<file path="config.mk">
export PLATFORM = ihp-sg13g2
export DESIGN_NAME = rr_mux4_arbiter_flat
export DESIGN_NICKNAME = d
export VERILOG_FILES = /design/src/rtl/rr_mux4_arbiter_if.sv /design/src/rtl/rr_mux4_arbiter.sv /design/src/flat_wrapper.sv
export SDC_FILE = /design/constraint.sdc
export NUM_CORES = 1
export LEC_CHECK = 0
export BUFFER_PORTS_ARGS = -buffer_cell sg13g2_buf_1
export CORE_AREA = 17 17 80 83
export DETAILED_ROUTE_END_ITERATION = 16
export DIE_AREA = 0 0 97 100
export PLACE_DENSITY = 0.9
export SYNTH_ARGS = -nofsm -noshare
export SYNTH_HDL_FRONTEND = slang
export SYNTH_SLANG_ARGS = --single-unit
</file>
<file path="constraint.sdc">
create_clock -name clk -period 3.05 [get_ports clk]
set_clock_uncertainty 0.15 [all_clocks]
set_input_delay 0.305 -clock clk [delete_from_list [all_inputs] [get_ports clk]]
set_output_delay 0.305 -clock clk [all_outputs]
set_load 0.005 [all_outputs]
</file>
<file path="src/rtl/rr_mux4_arbiter_if.sv">
// Channel between four requesters, the round-robin arbiter and one shared consumer.
// The arbiter side uses modport master; the requesters/consumer side uses modport slave.
interface rr_mux4_arbiter_if #(
  parameter int DATA_W = 8
);
  // Handshakes: gnt[k] is the one-cycle acknowledge for a stable req[k]/i<k>.
  // A word moves to the consumer on every rising edge where out_valid & out_ready.
  // out_data/out_src stay stable while out_valid & !out_ready.
  logic [3:0]        req;
  logic [DATA_W-1:0] i0;
  logic [DATA_W-1:0] i1;
  logic [DATA_W-1:0] i2;
  logic [DATA_W-1:0] i3;
  logic [3:0]        gnt;
  logic [1:0]        selection_line;
  logic              out_valid;
  logic              out_ready;
  logic [DATA_W-1:0] out_data;
  logic [1:0]        out_src;

  modport master (
    input  req, i0, i1, i2, i3, out_ready,
    output gnt, selection_line, out_valid, out_data, out_src
  );

  modport slave (
    output req, i0, i1, i2, i3, out_ready,
    input  gnt, selection_line, out_valid, out_data, out_src
  );
endinterface

</file>
<file path="src/rtl/rr_mux4_arbiter.sv">
// Round-robin arbiter: picks one of four requesters per accept slot, drives the mux select
// and registers the selected word into a single-entry valid/ready output stage.
module rr_mux4_arbiter #(
  parameter int DATA_W = 8
) (
  input  logic                 clk,
  input  logic                 reset,
  rr_mux4_arbiter_if.master    bus,
  output logic                 state_dbg,
  output logic [1:0]           ptr_dbg
);

  typedef enum logic {
    IDLE = 1'b0,
    FULL = 1'b1
  } state_t;

  state_t            state_q, state_d;
  logic [1:0]        ptr_q, ptr_d;
  logic [1:0]        src_q, src_d;
  logic [DATA_W-1:0] data_q, data_d;

  logic              accept;
  logic              found;
  logic [1:0]        win;
  logic [1:0]        idx;
  logic [DATA_W-1:0] win_data;

  // Search starts just after the last winner, so the last winner is tried last.
  always_comb begin
    found = 1'b0;
    win   = ptr_q;
    idx   = ptr_q;
    for (int off = 1; off <= 4; off++) begin
      idx = ptr_q + 2'(off);
      if (!found && bus.req[idx]) begin
        found = 1'b1;
        win   = idx;
      end
    end
  end

  always_comb begin
    case (win)
      2'd0:    win_data = bus.i0;
      2'd1:    win_data = bus.i1;
      2'd2:    win_data = bus.i2;
      default: win_data = bus.i3;
    endcase
  end

  always_ff @(posedge clk) begin
    if (reset) begin
      state_q <= IDLE;
      ptr_q   <= 2'd3;
      src_q   <= 2'd0;
      data_q  <= '0;
    end else begin
      state_q <= state_d;
      ptr_q   <= ptr_d;
      src_q   <= src_d;
      data_q  <= data_d;
    end
  end

  always_comb begin
    state_d            = state_q;
    ptr_d              = ptr_q;
    src_d              = src_q;
    data_d             = data_q;
    bus.gnt            = 4'b0000;
    bus.selection_line = src_q;
    accept             = (state_q == IDLE) || bus.out_ready;
    if (!reset && accept) begin
      if (found) begin
        bus.gnt            = 4'b0001 << win;
        bus.selection_line = win;
        data_d             = win_data;
        src_d              = win;
        ptr_d              = win;
        state_d            = FULL;
      end else begin
        // Stage drains (or stays empty) when nobody is asking.
        state_d = IDLE;
      end
    end
  end

  assign bus.out_valid = (state_q == FULL);
  assign bus.out_data  = data_q;
  assign bus.out_src   = src_q;
  assign state_dbg     = state_q;
  assign ptr_dbg       = ptr_q;

endmodule

</file>
<file path="src/flat_wrapper.sv">
// flat-port wrapper written by rule: the top's interface ports become plain ports
module rr_mux4_arbiter_flat 
#(
  parameter int DATA_W = 8
)
  (clk, reset, state_dbg, ptr_dbg, bus_req, bus_i0, bus_i1, bus_i2, bus_i3, bus_out_ready, bus_gnt, bus_selection_line, bus_out_valid, bus_out_data, bus_out_src);
  rr_mux4_arbiter_if #(.DATA_W(DATA_W)) bus_i ();
  input  logic clk;
  input  logic reset;
  output logic state_dbg;
  output logic [1:0] ptr_dbg;
  input wire logic [$bits(bus_i.req)-1:0] bus_req;
  input wire logic [$bits(bus_i.i0)-1:0] bus_i0;
  input wire logic [$bits(bus_i.i1)-1:0] bus_i1;
  input wire logic [$bits(bus_i.i2)-1:0] bus_i2;
  input wire logic [$bits(bus_i.i3)-1:0] bus_i3;
  input wire logic [$bits(bus_i.out_ready)-1:0] bus_out_ready;
  output wire logic [$bits(bus_i.gnt)-1:0] bus_gnt;
  output wire logic [$bits(bus_i.selection_line)-1:0] bus_selection_line;
  output wire logic [$bits(bus_i.out_valid)-1:0] bus_out_valid;
  output wire logic [$bits(bus_i.out_data)-1:0] bus_out_data;
  output wire logic [$bits(bus_i.out_src)-1:0] bus_out_src;
  assign bus_i.req = bus_req;
  assign bus_i.i0 = bus_i0;
  assign bus_i.i1 = bus_i1;
  assign bus_i.i2 = bus_i2;
  assign bus_i.i3 = bus_i3;
  assign bus_i.out_ready = bus_out_ready;
  assign bus_gnt = bus_i.gnt;
  assign bus_selection_line = bus_i.selection_line;
  assign bus_out_valid = bus_i.out_valid;
  assign bus_out_data = bus_i.out_data;
  assign bus_out_src = bus_i.out_src;
  rr_mux4_arbiter #(.DATA_W(DATA_W)) u_core (.clk(clk), .reset(reset), .bus(bus_i), .state_dbg(state_dbg), .ptr_dbg(ptr_dbg));
endmodule
</file>
# Word level (Yosys, flattened, before mapping)
# Index checks and enable logic that the tools add are counted.
dict set report classes {
  addsub 3
  shift 1
  n_bitwise 1
  eq_ne 2
  n_mux 22
  n_mul 0
  order_cmp 4
  n_reduce_logical 11
  div 0
}
# operator n
set op_table {}
lappend op_table {{case mux 8 bit (3 select lines)} 1}
lappend op_table {{< comparator 2 x 3 -> 1 bit (second input constant)} 4}
lappend op_table {{2-to-1 mux 2 bit} 6}
lappend op_table {{2-to-1 mux 1 bit} 9}
lappend op_table {{binary-select mux 1 bit (select 2 bit)} 4}
lappend op_table {{2-to-1 mux 4 bit} 2}
lappend op_table {{adder 2 bit (second input constant)} 2}
lappend op_table {{logical AND 1 bit} 4}
lappend op_table {{zero test 1 bit} 4}
lappend op_table {{<< shifter 1 x 2 -> 4 bit (first input constant)} 1}
lappend op_table {{adder 2 x 1 -> 2 bit (second input constant)} 1}
lappend op_table {{equality test 2 x 1 -> 1 bit (second input constant)} 1}
lappend op_table {{equality test 2 bit (second input constant)} 1}
lappend op_table {{zero test 2 bit} 1}
lappend op_table {{AND reduction 2 bit} 1}
lappend op_table {{logical OR 1 bit} 1}
lappend op_table {{inverter 1 bit} 1}
dict set report word_totals {
  out_inout_bits 20
  ram_bits 0
  memories 0
  input_bits 39
  latch_bits 0
  rom_bits 0
  register_bits 13
  elab_cells 48
}

# Logic depth before layout (Yosys ltp)
# Gate-level depths: netlist of run 1.
dict set report logic_depth {
  ltp_word 16
  depth_mapped 8
  ltp_nobuf 5
}

# Worst setup path before layout of run 1
# Ideal clock, no wire load.
dict set report synth_path {
  path_type {input to output}
  start {input bus_req[0]}
  end {output bus_selection_line[0]}
  required_time_ns 2.595
  slack_ns 1.669
  path_buffers 1
  path_stages 5
  arrival_time_ns 0.926
  cell_sequence {nor4_2 > or3_1 > or4_1 > buf_4 > and2_1}
}
dict set report synth_between {
  elab_chain_cells 14
  word_cells_on_any_way 24
  cone_classes {mux (18); reduce/logical (6)}
}
# item line_no
set synth_rtl {}
lappend synth_rtl {{start: declaration} flat_wrapper.sv:12} ;# input wire logic [$bits(bus_i.req)-1:0] bus_req;
lappend synth_rtl {{binary-select mux 1 bit (select 2 bit)} rr_mux4_arbiter.sv:36} ;# if (!found && bus.req[idx]) begin
lappend synth_rtl {{2-to-1 mux 1 bit (not written as such)} rr_mux4_arbiter.sv:36}
lappend synth_rtl {{2-to-1 mux 1 bit} rr_mux4_arbiter.sv:36}
lappend synth_rtl {{zero test 1 bit} rr_mux4_arbiter.sv:36}
lappend synth_rtl {{logical AND 1 bit} rr_mux4_arbiter.sv:36}
lappend synth_rtl {{2-to-1 mux 1 bit} rr_mux4_arbiter.sv:36}
lappend synth_rtl {{zero test 1 bit} rr_mux4_arbiter.sv:36}
lappend synth_rtl {{logical AND 1 bit} rr_mux4_arbiter.sv:36}
lappend synth_rtl {{2-to-1 mux 1 bit} rr_mux4_arbiter.sv:36}
lappend synth_rtl {{zero test 1 bit} rr_mux4_arbiter.sv:36}
lappend synth_rtl {{logical AND 1 bit} rr_mux4_arbiter.sv:36}
lappend synth_rtl {{2-to-1 mux 2 bit or 2-to-1 mux 1 bit (tied branches)} rr_mux4_arbiter.sv:36}
lappend synth_rtl {{2-to-1 mux 2 bit (*) (2 in series)} n/a}
lappend synth_rtl {{end: declaration} flat_wrapper.sv:19} ;# output wire logic [$bits(bus_i.selection_line)-1:0] bus_selection_line;
# Every way passes the cells marked *; elsewhere a longest branch is shown, timed or not. The select of a mux whose other input is x is not followed.

# Final worst setup path of run 1
dict set report layout_path {
  start {register u_core.ptr_q[1] (netlist: u_core.ptr_dbg[1])}
  end {output bus_selection_line[1]}
}
dict set report layout_between {
  elab_chain_cells 15
  word_cells_on_any_way 27
  cone_classes {add/sub (3); mux (18); reduce/logical (6)}
}
# item line_no
set layout_rtl {}
lappend layout_rtl {{start: declaration} rr_mux4_arbiter.sv:19} ;# logic [1:0] ptr_q, ptr_d;
lappend layout_rtl {{start signal: assignment} rr_mux4_arbiter.sv:60} ;# ptr_q <= ptr_d;
lappend layout_rtl {{adder 2 x 1 -> 2 bit} rr_mux4_arbiter.sv:35} ;# idx = ptr_q + 2'(off);
lappend layout_rtl {{binary-select mux 1 bit (select 2 bit)} rr_mux4_arbiter.sv:36}
lappend layout_rtl {{2-to-1 mux 1 bit (not written as such)} rr_mux4_arbiter.sv:36}
lappend layout_rtl {{2-to-1 mux 1 bit} rr_mux4_arbiter.sv:36}
lappend layout_rtl {{zero test 1 bit} rr_mux4_arbiter.sv:36}
lappend layout_rtl {{logical AND 1 bit} rr_mux4_arbiter.sv:36}
lappend layout_rtl {{2-to-1 mux 1 bit} rr_mux4_arbiter.sv:36}
lappend layout_rtl {{zero test 1 bit} rr_mux4_arbiter.sv:36}
lappend layout_rtl {{logical AND 1 bit} rr_mux4_arbiter.sv:36}
lappend layout_rtl {{2-to-1 mux 1 bit} rr_mux4_arbiter.sv:36}
lappend layout_rtl {{zero test 1 bit} rr_mux4_arbiter.sv:36}
lappend layout_rtl {{logical AND 1 bit} rr_mux4_arbiter.sv:36}
lappend layout_rtl {{2-to-1 mux 2 bit or 2-to-1 mux 1 bit (tied branches)} rr_mux4_arbiter.sv:36}
lappend layout_rtl {{2-to-1 mux 2 bit (*) (2 in series)} n/a}
# Marked as above.

==> results.md, run 1 <==
CTS:
- In this run the number of H-tree levels came out at 1.
- Post-CTS repair changed the size of 0 cells.
- Buffers added to address setup during post-CTS repair amount to 0.
- The buffer cell driving the clock tree root is sg13g2_buf_2.
- No sink is reached through more buffers than the 2 on the longest clock path.
- TritonCTS built the clock tree.
- The clock-pin slew reported for the worst setup and hold paths after clock tree synthesis is 0.08 ns.
- The CTS buffer count is 3.
- The latest clock arrival within the worst-skew pair is 0.18 ns.
- The CTS sink count is 13.
- After clock tree synthesis, the flow added hold-fix buffers numbering 0.

Hold path:
- The hold-critical path depth is 2.
- The end of the worst hold path is u_core.bus.out_valid.
- The worst min-delay path category is in -> reg.
- The source of the worst hold timing path is reset.

Outcome:
- The flow ran to the end, and the final reports show no timing, DRC or antenna violations.

STA:
- The measured slew at the worst slew-check pin is 0.236 ns.
- The normalized max-slew margin is 0.906.
- The max-fanout violation count is 0.
- Setup repair after global routing left no endpoint under its margin.
- The final count of negative-setup-slack endpoints is 0.
- The ratio of final minimum period to clock period is 0.615.
- The timing-limited maximum frequency is 533 MHz.
- The final critical delay including setup and external delays is 1.88 ns.
- The final hold violation count is 0.
- The total count of max-transition violations in the final report is 0.
- Adding up every negative setup slack in the final design gives 0 ns.

Global routing:
- The via count of the first global-routing pass is 1,195.
- Summed over all layers, the global routing overflow is 0.
- Entering global routing, the biggest net connects 9 pins.
- The total global routing track utilization is 0.0723.
- The initial antenna violation count is 0.
- The first global-routing pass estimated 7560 um of wire.

Synth:
- The share of synthesized area in the top cell type comes to 0.322.
- After technology mapping, the gate count stands at 138.
- The largest area contributor in the netlist is sg13g2_dfrbpq_1.
- After synthesis the cells add up to 1980 um2.
- The proportion of synthesized chip area in sequential cells is 0.322.
- Averaged over all synthesized cells, the footprint is 14.3 um2.
- By area the synthesized netlist is led by sg13g2_dfrbpq_1 (32%), sg13g2_o21ai_1 (9.6%), sg13g2_nand3_1 (7.8%).
- In the synthesized netlist the dominant register cell turns out to be sg13g2_dfrbpq_1.
- The synthesized design contains 13 register bits.
- For this run, the number of Yosys warnings is 1.
- The number of distinct library cells after synthesis is 31.

Worst setup path:
- STA puts the critical path data required time at 2.59 ns.
- The worst register-to-register path ends at u_core.bus.out_data[7].
- STA classifies the critical path endpoint as a primary output.
- The worst setup path is of the reg -> out kind.
- The startpoint type of the worst setup path is a register.
- The maximum fanout count along the critical path is 7.
- STA puts the critical path data arrival time at 1.42 ns.
- The worst register-to-register path has a setup slack of 1.32 ns.
- In this run the critical register-to-register path is launched from u_core.ptr_dbg[1].
- The count of cells along the worst register-to-register path is 8.

Placement:
- The placed instances occupy a cell area of 2370 um2.
- The count of port buffers added during placement is 58.
- The routability congestion estimate is 0.506.
- Detailed placement ended at an HPWL of 4090 um.

Flow run:
- Across the run, the number of max-cap violations was 0.

Floorplanning:
- The die is 100 um tall.
- The number of well taps is 0.
- The floorplan step defined a core boundary enclosing 3770 um2.
- In this run the horizontal extent of the chip is 97 um.
- After floorplanning, the core was divided into 16 placement rows.
- The initial utilization of the core area, before any placement, comes to 0.524.
- For this design the top-level I/O count stands at 59.
- The total die area is 9700 um2.

Layout:
- Of the cells placed in the final design, the portion with a size suffix greater than 1 is 0.0516.
- The final layout contains 253 nets.
- After routing the design area is 2400 um2.
- 0 antenna diodes ended up in the layout.
- The area growth from synthesis to layout is 21.5%.

Power and ir drop:
- The part of the power in the clock network is 0.130.
- The worst-case IR drop observed on VDD is 2.67 mV.
- For this design the total switching power over the nets is 115 uW.
- The power density over the cells is 185 nW/um2.
- The internal portion of total power is 329 uW.
- Of the total power, the share spent switching nets is 0.259.
- Of the total power, combinational logic draws 0.277.
- The share of total power dissipated in sequential elements is 0.593.
- For this design the static power due to leakage is 0.0921 uW.

Route:
- The count of vias placed by the detailed router is 1,197.
- The number of DRC violations after detailed-routing iteration 0 is 93.
- The total DRC errors in the routed layout is 0.
- The number of iterations in the first detailed-routing pass is 4.
- The number of routed nets with antenna violations is 0.
- The detail-routed net length per standard cell is 22.8 um.
- In the routed layout, each cell is associated on average with a via count of 5.62.
- The routed wire length is 4850 um.
## per-stage QoR
stage	hold WS (ns)	util	power, uW	instances	setup slack, ns
global route	0.153	0.637	469	213	0.966
global placement	0.180	0.628	388	209	1.39
floorplan	0.171	-	364	150	1.67
CTS	0.146	0.637	447	213	1.18
finish	0.149	0.637	444	213	1.17
detailed placement	0.184	0.628	391	209	1.34
## Yosys cell counts, drive strengths merged (4+ instances only)
master and count:
nand2b 4, nand3 17, o21ai 21, nor2 11, a21oi 11, nand2 5, and2 9, dfrbpq 13
a221oi 8, buf 12, or3 11
## cells by family (layout without fill, tap and decap cells)
family,after synthesis,count (layout),share of synthesized area
AO/OA/AOI/OAI,41,41,0.212
buffers and inverters,14,77,0.112
flip-flops,13,13,0.322
other,1,13,0.00367
AND/OR/NAND/NOR,69,69,0.350
## placed cells by master (no fill, tap or decap), types with 2 or more instances in the layout
master,n
sg13g2_buf_1,71
sg13g2_o21ai_1,21
sg13g2_nand3_1,17
sg13g2_dfrbpq_1,13
sg13g2_tiehi,13
sg13g2_a21oi_1,11
sg13g2_or3_1,9
sg13g2_and2_1,9
sg13g2_nor2_1,8
sg13g2_a221oi_1,8
sg13g2_nand2_1,5
sg13g2_nand2b_1,4
sg13g2_inv_1,3
sg13g2_nor2_2,3
sg13g2_buf_2,3
sg13g2_nor2b_1,2
sg13g2_or3_2,2
## critical path: stages (launching register included)
cell	delay (ns)
sg13g2_dfrbpq_1	0.25
sg13g2_buf_1	0.16
sg13g2_nand3b_1	0.14
sg13g2_nand4_1	0.14
sg13g2_buf_1	0.18
sg13g2_nand2_1	0.14
sg13g2_o21ai_1	0.12
sg13g2_buf_1	0.10
## registers in the layout, summed over array words and instances, names as in the netlist
name                  count
u_core.bus.out_data       8
u_core.bus.out_src        2
u_core.bus.out_valid      1
u_core.ptr_dbg            2
## per-layer routing
layer	share of wire	track usage	up-vias	routed length [um]
Metal5	0	0	-	0
Metal4	0.046	0	0	222
Metal3	0.45	0.106	37	2170
Metal2	0.51	0.197	513	2460
Metal1	-	-	647	-
## power groups by stage
stage / Combinational (uW) / Clock (uW) / Sequential (uW)
final: 123 / 57.6 / 263
after CTS: 123 / 60.1 / 263
after detailed placement: 123 / 0 / 268
after global placement: 120 / 0 / 268
after floorplan: 96.4 / 0 / 268
after global routing: 138 / 66.4 / 265
## layout make-up
type | count | area [um2]
tie | 13 | 94.3
clock inverter | 1 | 5.44
clock buffer | 3 | 27.2
fill | 223 | 1370
inverter | 2 | 10.9
sequential | 13 | 637
timing repair buffer | 71 | 515
multi-input combinational | 110 | 1110
## worst max-delay path by stage
stage,from,endpoint,slack [ns]
floorplan,bus_req[0],bus_selection_line[0],1.67
global placement,bus_req[3],u_core.bus.out_data[6],1.39
detailed placement,bus_req[3],u_core.bus.out_data[7],1.34
CTS,u_core.ptr_dbg[1],bus_selection_line[1],1.18
global route,u_core.ptr_dbg[1],bus_selection_line[1],0.97
finish,u_core.ptr_dbg[1],bus_selection_line[1],1.17
Power figures use the tool's default switching activity.
==> inputs of run 2 (changes only) <==
--- a/config.mk
+++ b/config.mk
@@ -5,11 +5,12 @@
 export SDC_FILE = /design/constraint.sdc
 export NUM_CORES = 1
 export LEC_CHECK = 0
+export ABC_AREA = 1
 export BUFFER_PORTS_ARGS = -buffer_cell sg13g2_buf_1
-export CORE_AREA = 17 17 80 83
+export CORE_MARGIN = 17
+export CORE_UTILIZATION = 44
 export DETAILED_ROUTE_END_ITERATION = 16
-export DIE_AREA = 0 0 97 100
-export PLACE_DENSITY = 0.9
+export PLACE_DENSITY = 0.82
 export SYNTH_ARGS = -nofsm -noshare
 export SYNTH_HDL_FRONTEND = slang
 export SYNTH_SLANG_ARGS = --single-unit
==> constraint.sdc (replaced) <==
create_clock -name clk -period 1.7 [get_ports clk]
set_clock_uncertainty 0.15 [all_clocks]
set_input_delay 0.17 -clock clk [delete_from_list [all_inputs] [get_ports clk]]
set_output_delay 0.17 -clock clk [all_outputs]
set_load 0.005 [all_outputs]
==> run 2 against run 1 <==
  * Global-route usage is 0.23 points lower
  * Sequential power is 92% higher
  * Combinational power grew to 7.0 times the previous value
==> results.md, run 2 <==
Outcome:
- The run finished with clean final reports.

Layout:
- The number of flip-flops under the largest register name is 8.
- Counting the fill cells in the layout gives 244.
- The net count of the finished layout is 305.
- Measured on the finished design, the core utilization comes to 0.660.
- Leaving out fill and tap cells, the most frequent cell in the layout is sg13g2_buf_1.
- 0 antenna diodes ended up in the layout.
- Registers take 640 um2.
- The top cell types in the final layout, fill and taps aside, are sg13g2_buf_1 (76), sg13g2_nand2_1 (44), sg13g2_nand3_1 (21).
- The signed area change from the synthesized netlist to the final layout is 40.6%.
- In the final layout, the multi-input gates occupy 1260 um2.
- Of the cells placed in the final design, the portion with a size suffix greater than 1 is 0.215.

Floorplanning:
- The total die area is 10,400 um2.
- In this run the core area contains 17 standard-cell rows.
- The floorplan step set the die width to 102 um.
- The area of the core region is 4320 um2.
- The vertical extent of the die is 102 um.
- The initial core utilization is 0.469.
- The top-level port count is 59.
- For this floorplan the total number of well-tap instances is 0.

Worst setup path:
- Data on the critical path is required at its endpoint by 1.38 ns.
- Among all stages on the critical path, the largest delay is contributed by sg13g2_dfrbpq_2.
- Traced cell by cell, the critical path runs through buf_8 -> inv_8 -> nand2_2 -> nand2_2 -> nand2_2 -> nand2_2 -> inv_2 -> nand2_1 -> nand2b_1 -> nand3_1 -> buf_4 -> nor2_2 -> nor2b_2 -> buf_2.
- STA classifies the critical path endpoint as a primary output.
- The worst setup path is launched from a register.
- Along the worst path, the maximum fanout reaches 8.
- Counting stages on the worst path, the most repeated cell is sg13g2_nand2_2.
- The minimum setup slack among reg-to-reg paths is 0.04 ns.
- The largest stage delay on the critical path is 0.22 ns.
- STA puts the critical path data arrival time at 1.37 ns.
- The worst setup path is of the reg -> out kind.

Power and ir drop:
- The leakage power summed over all cells is 0.105 uW.
- The highest ir drop seen on vdd is 9.93 mV.
- Power spread over the standard cell area amounts to 512 nW/um2.

Synth:
- The mean instance size in the synthesized netlist is 12.1 um2.
- The flop and latch count out of synthesis is 13.
- The total standard cell area after synthesis is 2030 um2.
- Sorting the synthesized cells by how often they occur yields sg13g2_nand2_1 (50), sg13g2_nand3_1 (21), sg13g2_inv_1 (14).
- The count of yosys warnings during synthesis is 1.
- The portion of synthesized cell area occupied by the leading cell type is 0.314.
- The post-synthesis instance total is 168.
- In the post-synthesis netlist, the biggest area contributors are sg13g2_dfrbpq_1 (31%), sg13g2_nand2_1 (18%), sg13g2_nand3_1 (9.4%).
- For this run, the leading register cell type out of synthesis is sg13g2_dfrbpq_1.
- The synthesized netlist contains 24 unique library cells.
- The share of the Yosys chip area taken by registers is 0.314.
- The largest area contributor in the netlist is sg13g2_dfrbpq_1.
- The leading cell type by number of instances after synthesis is sg13g2_nand2_1.

Route:
- Across all layers, the routed design uses 1,360 vias.
- The number of DRC violations after detailed-routing iteration 0 is 100.
- The first detailed-routing pass took 4 iterations.
- The number of routed nets with antenna violations is 0.
- Using the TritonRoute via totals, the vias-per-cell ratio works out to 5.13.
- The detail-routed net length per standard cell is 20.4 um.
- The total DRC errors in the routed layout is 0.
- The final layout contains routed wiring with a total length of 5400 um.

CTS:
- For the worst-skew pair, the clock arrives at the later sink with an insertion delay of 0.17 ns.
- CTS saw 13 sinks.
- The CTS buffer count is 3.
- The maximum buffer depth of the clock tree is 2.
- The buffer cell driving the clock tree root is sg13g2_buf_2.
- After clock tree synthesis, the clock-pin slew on the worst setup and hold paths is 0.08 ns.
- The number of H-tree branching levels is 1.
- TritonCTS built the clock tree.

STA:
- The final hold violation count is 0.
- The final critical delay including setup and external delays is 1.69 ns.
- After routing, the total negative slack on setup checks comes to 0 ns.
- The normalized max-slew margin is 0.933.
- The final count of negative-setup-slack endpoints is 0.
- The total count of max-transition violations in the final report was 0.
- Setup repair after global routing could not meet its margin everywhere.
- The max-fanout violation count is 0.
- For this run, the top clock speed supported by timing is 593 MHz.
- At the pin with the least slew margin, the transition time is 0.167 ns.
- The final hold slack is 0.0717 ns.
- The ratio of final minimum period to clock period is 0.992.

Global routing:
- The largest net degree at the start of global routing is 9.
- The total global routing track utilization is 0.0700.
- The via count of the first global-routing pass is 1,347.
- The residual overflow from global routing is 0.
- The first global-routing pass estimated 8240 um of wire.
- The initial antenna violation count is 0.

Placement:
- At the end of routability-driven placement, the weighted congestion stood at 0.529.
- The count of port buffers added during placement is 58.
- Summed over all nets, the half-perimeter wirelength after detailed placement is 4210 um.

Hold path:
- The min-delay analysis places its worst path in the category in -> reg.

Flow run:
- The number of maximum-capacitance violations is 0.
==> run 2: critical path: cells and delay by family (launching register included) <==
family	cells	cell delay (ns)
simple gates	9	0.61
buf+inv	5	0.36
flops	1	0.22
==> run 2: where the power goes <==
part	internal, uW	total, uW	switching, uW
sequential	481	504	22.5
combinational	383	855	471
clock	37.3	100	62.7
==> run 2: what timing repair did <==
| item | in CTS | in global routing |
|---|---|---|
| hold buffers | 0 | 0 |
| resized for setup | 7 | 23 |
| pin swaps | 2 | 5 |
| setup endpoints to repair | 13 | 14 |
| setup buffers | 5 | 14 |
| hold endpoints to repair | 0 | 0 |
| gates cloned | 0 | 0 |
==> run 2: per-stage QoR <==
| stage | setup slack, ns | power, uW | instances | cell area, um2 |
|---|---|---|---|---|
| CTS | 0.0122 | 1320 | 251 | 2660 |
| global route | -0.120 | 1560 | 265 | 2850 |
| detailed placement | -0.0124 | 1170 | 242 | 2560 |
| finish | 0.0129 | 1460 | 265 | 2850 |
| floorplan | 0.188 | 956 | 180 | 2110 |
| global placement | 0.0252 | 1150 | 242 | 2560 |
==> run 2: layer usage <==
layer	track usage	wire (um)	vias to the layer above
Metal4	0.00188	159	0
Metal2	0.188	3070	593
Metal5	0	0	-
Metal1	-	-	724
Metal3	0.102	2170	43
==> run 2: final timing paths <==
kind,from,to,cells after the start
setup / recovery,u_core.ptr_dbg[0],bus_gnt[0],14
hold / removal,bus_out_ready,u_core.bus.out_valid,3
setup reg to reg,u_core.ptr_dbg[0],u_core.bus.out_data[6],18
hold reg to reg,u_core.bus.out_src[1],u_core.bus.out_src[1],2
==> run 2: logic make-up after synthesis <==
group	synth area share
compound gates	0.0725
xor+xnor	0.0286
buf+inv	0.0949
flops	0.314
other cells	0.00358
simple gates	0.486
==> run 2: cell type report <==
type / count / share of cell area
inverter: 15 / 0.0344
sequential: 13 / 0.225
tie: 13 / 0.0331
clock buffer: 3 / 0.00955
timing repair buffer: 89 / 0.254
multi-input combinational: 131 / 0.442
clock inverter: 1 / 0.00191
==> inputs of run 3 (changes only) <==
--- a/config.mk
+++ b/config.mk
@@ -7,8 +7,10 @@
 export LEC_CHECK = 0
 export ABC_AREA = 1
 export BUFFER_PORTS_ARGS = -buffer_cell sg13g2_buf_1
+export CELL_PAD_IN_SITES_DETAIL_PLACEMENT = 0
+export CELL_PAD_IN_SITES_GLOBAL_PLACEMENT = 1
 export CORE_MARGIN = 17
-export CORE_UTILIZATION = 44
+export CORE_UTILIZATION = 31
 export DETAILED_ROUTE_END_ITERATION = 16
 export PLACE_DENSITY = 0.82
 export SYNTH_ARGS = -nofsm -noshare
==> run 3 against run 2 <==
  * Die area up 27%
  * Final cell count up 3.4%
  * Non-clock buffer count up 9
  * Critical path depth down 3
  * Register-to-register slack better by 0.02 ns
  * Largest power group unchanged
==> results.md, run 3 (same netlist as run 2, synthesis figures left out) <==
Layout:
- The repair_antennas step left the layout with diodes totalling 0.
- In the layout the commonest cells are sg13g2_buf_1 (83), sg13g2_nand2_1 (41), sg13g2_nand3_1 (21).
- The register with the most flip-flops in the layout has 8 of them.
- The signed area change from the synthesized netlist to the final layout is 43.6%.
- For this run, the share of the core covered by cells in the final layout is 0.480.
- The total area of multi-input combinational cells is 1250 um2.
- The register area is 639 um2.
- At the end of the flow, the number of nets in the layout was 314.
- After routing the design area is 2910 um2.
- The filler cell count in the final layout is 410.
- The most common cell after layout, fill and taps aside is sg13g2_buf_1.
- Of the cells placed in the final design, the portion with a size suffix greater than 1 is 0.208.

Worst setup path:
- The data required time at the worst endpoint is 1.38 ns.
- The minimum setup slack among reg-to-reg paths is 0.06 ns.
- The maximum fanout count along the critical path is 8.
- The endpoint type of the worst setup path is a primary output.
- The critical path launch point is u_core.ptr_dbg[0].
- Counting cells, the worst reg-to-reg path comes to 14.
- Data arrives at the worst endpoint at 1.36 ns.
- STA classifies the critical path startpoint as a register.
- The critical path is of the reg -> out type.
- The endpoint identified for the worst register-to-register timing path is u_core.ptr_dbg[0].
- The startpoint identified for the worst register-to-register timing path is u_core.ptr_dbg[0].

CTS:
- The clock net in this run drives a total of 13 sinks.
- Counting along the longest clock path gives a buffer depth of 2.
- The clock-pin slew reported for the worst setup and hold paths after clock tree synthesis is 0.05 ns.
- Clock tree synthesis selected as its root buffer the cell sg13g2_buf_4.
- The latest clock arrival within the worst-skew pair is 0.18 ns.
- The number of buffers inserted for hold repair after clock tree synthesis is 0.
- The CTS buffer count is 3.
- TritonCTS built the clock tree.
- The number of H-tree branching levels is 1.

STA:
- Static timing analysis puts the maximum clock frequency at 594 MHz.
- The ratio of final minimum period to clock period is 0.990.
- At the pin with the least slew margin, the transition time is 0.168 ns.
- Hold is met by 0.0565 ns.
- For the final routed database, the setup TNS stands at 0 ns.
- The max-fanout violation count is 0.
- The normalized max-slew margin is 0.933.
- The final hold violation count is 0.
- The final count of negative-setup-slack endpoints is 0.
- Setup repair after global routing could not meet its margin everywhere.
- The total count of max-transition violations in the final report is 0.
- The worst path in the final design needs a cycle of 1.68 ns, including I/O delays and setup.

Hold path:
- The hold-critical path depth is 3.
- The source of the worst hold timing path is bus_out_ready.
- For hold timing, the worst endpoint is u_core.bus.out_valid.
- The tightest min-delay check is of the in -> reg type.

Placement:
- Routability-driven placement finished with a final weighted congestion of 0.479.
- The placement-stage cell area is 2570 um2.
- The count of port buffers added during placement is 58.
- After legalization and detailed placement, the total HPWL measured 4440 um.

Outcome:
- The flow ran to the end, and the final reports show no timing, DRC or antenna violations.

Route:
- Once detail routing completed, the nets flagged for antenna violations numbered 0.
- The number of iterations in the first detailed-routing pass is 4.
- In this run, the number of DRC markers left after iteration 0 of detailed routing was 60.
- The routed layout has 1,317 vias.
- Using the TritonRoute via totals, the vias-per-cell ratio works out to 4.81.
- The total DRC errors in the routed layout is 0.
- The detail-routed net length per standard cell is 19.7 um.
- The routed wire length is 5400 um.

Power and ir drop:
- The power density over the cells is 502 nW/um2.
- For this design the static power due to leakage is 0.205 uW.
- The worst-case IR drop observed on VDD is 13.6 mV.
- The total power consumption of the routed design is 1460 uW.

Floorplanning:
- The die is 115 um tall.
- The initial utilization of the core area, before any placement, comes to 0.334.
- The area of the core region is 6060 um2.
- The die width is 115 um.
- 59 I/O pins were placed.
- During tapcell insertion the tool placed 0 well taps.
- The row count is 20.
- The total die area is 13,200 um2.

Global routing:
- The initial antenna violation count is 0.
- The via count of the first global-routing pass came to 1,334.
- In the global route stage, overall resource usage came out at 0.0541.
- The residual overflow from global routing is 0.
- The largest net degree at the start of global routing is 9.
- The first-pass GRT wire length is 7860 um.

Flow run:
- The number of maximum-capacitance violations is 0.
[run 3: cell count changes in the layout (fill, tap and decap cells not counted), sizes merged]
| cell | delta |
|---|---|
| buf | +9 |
[run 3: layout make-up]
type	count	share of cell area
Clock buffer	3	0.0150
Inverter	15	0.0349
Sequential cell	13	0.219
Clock inverter	1	0.00187
Timing Repair Buffer	98	0.266
Tie cell	13	0.0324
Multi-Input combinational cell	131	0.431
[run 3: how the worst max path moves through the flow]
stage                                   to  slack [ns]  depth (start not counted)
floorplan           u_core.bus.out_data[1]        0.19                         13
global placement    u_core.bus.out_data[3]        0.06                         11
detailed placement  u_core.bus.out_data[7]       0.005                         11
CTS                  bus_selection_line[1]       0.002                         12
global route         bus_selection_line[1]        -0.1                         11
finish               bus_selection_line[1]        0.02                         11
[run 3: power by group]
part | internal, uW | total (uW) | switching [uW]
Clock | 67.1 | 139 | 71.6
Combinational | 376 | 817 | 441
Sequential | 483 | 504 | 21.5
[run 3: timing repair]
action / CTS / global route
setup buffers: 5 / 19
pin swaps: 2 / 14
cloned: 0 / 0
setup endpoints to repair: 8 / 14
gates resized for setup: 6 / 24
[run 3: metrics by stage]
step,worst slack (ns),cells
2_1_floorplan,0.188,180
3_3_place_gp,0.0588,246
3_5_place_dp,0.00524,246
4_1_cts,0.00244,255
5_1_grt,-0.0951,274
6_report,0.0174,274
[run 3: critical path: stages, from the launching register on]
cell and delay, ns:
sg13g2_dfrbpq_1 0.20, sg13g2_buf_8 0.09, sg13g2_xor2_1 0.15, sg13g2_nand2_2 0.07
sg13g2_nand2_2 0.05, sg13g2_a21oi_2 0.04, sg13g2_a21o_1 0.15, sg13g2_nor2b_2 0.12
sg13g2_nand2_2 0.11, sg13g2_buf_2 0.10, sg13g2_nand2_2 0.03, sg13g2_buf_2 0.07
[run 3: per-layer routing]
layer   vias up  wire (um)  GRT usage
Metal3       27       2380     0.0872
Metal2      547       2880      0.135
Metal5        -          6          0
Metal1      741          -          -
Metal4        2        126          0
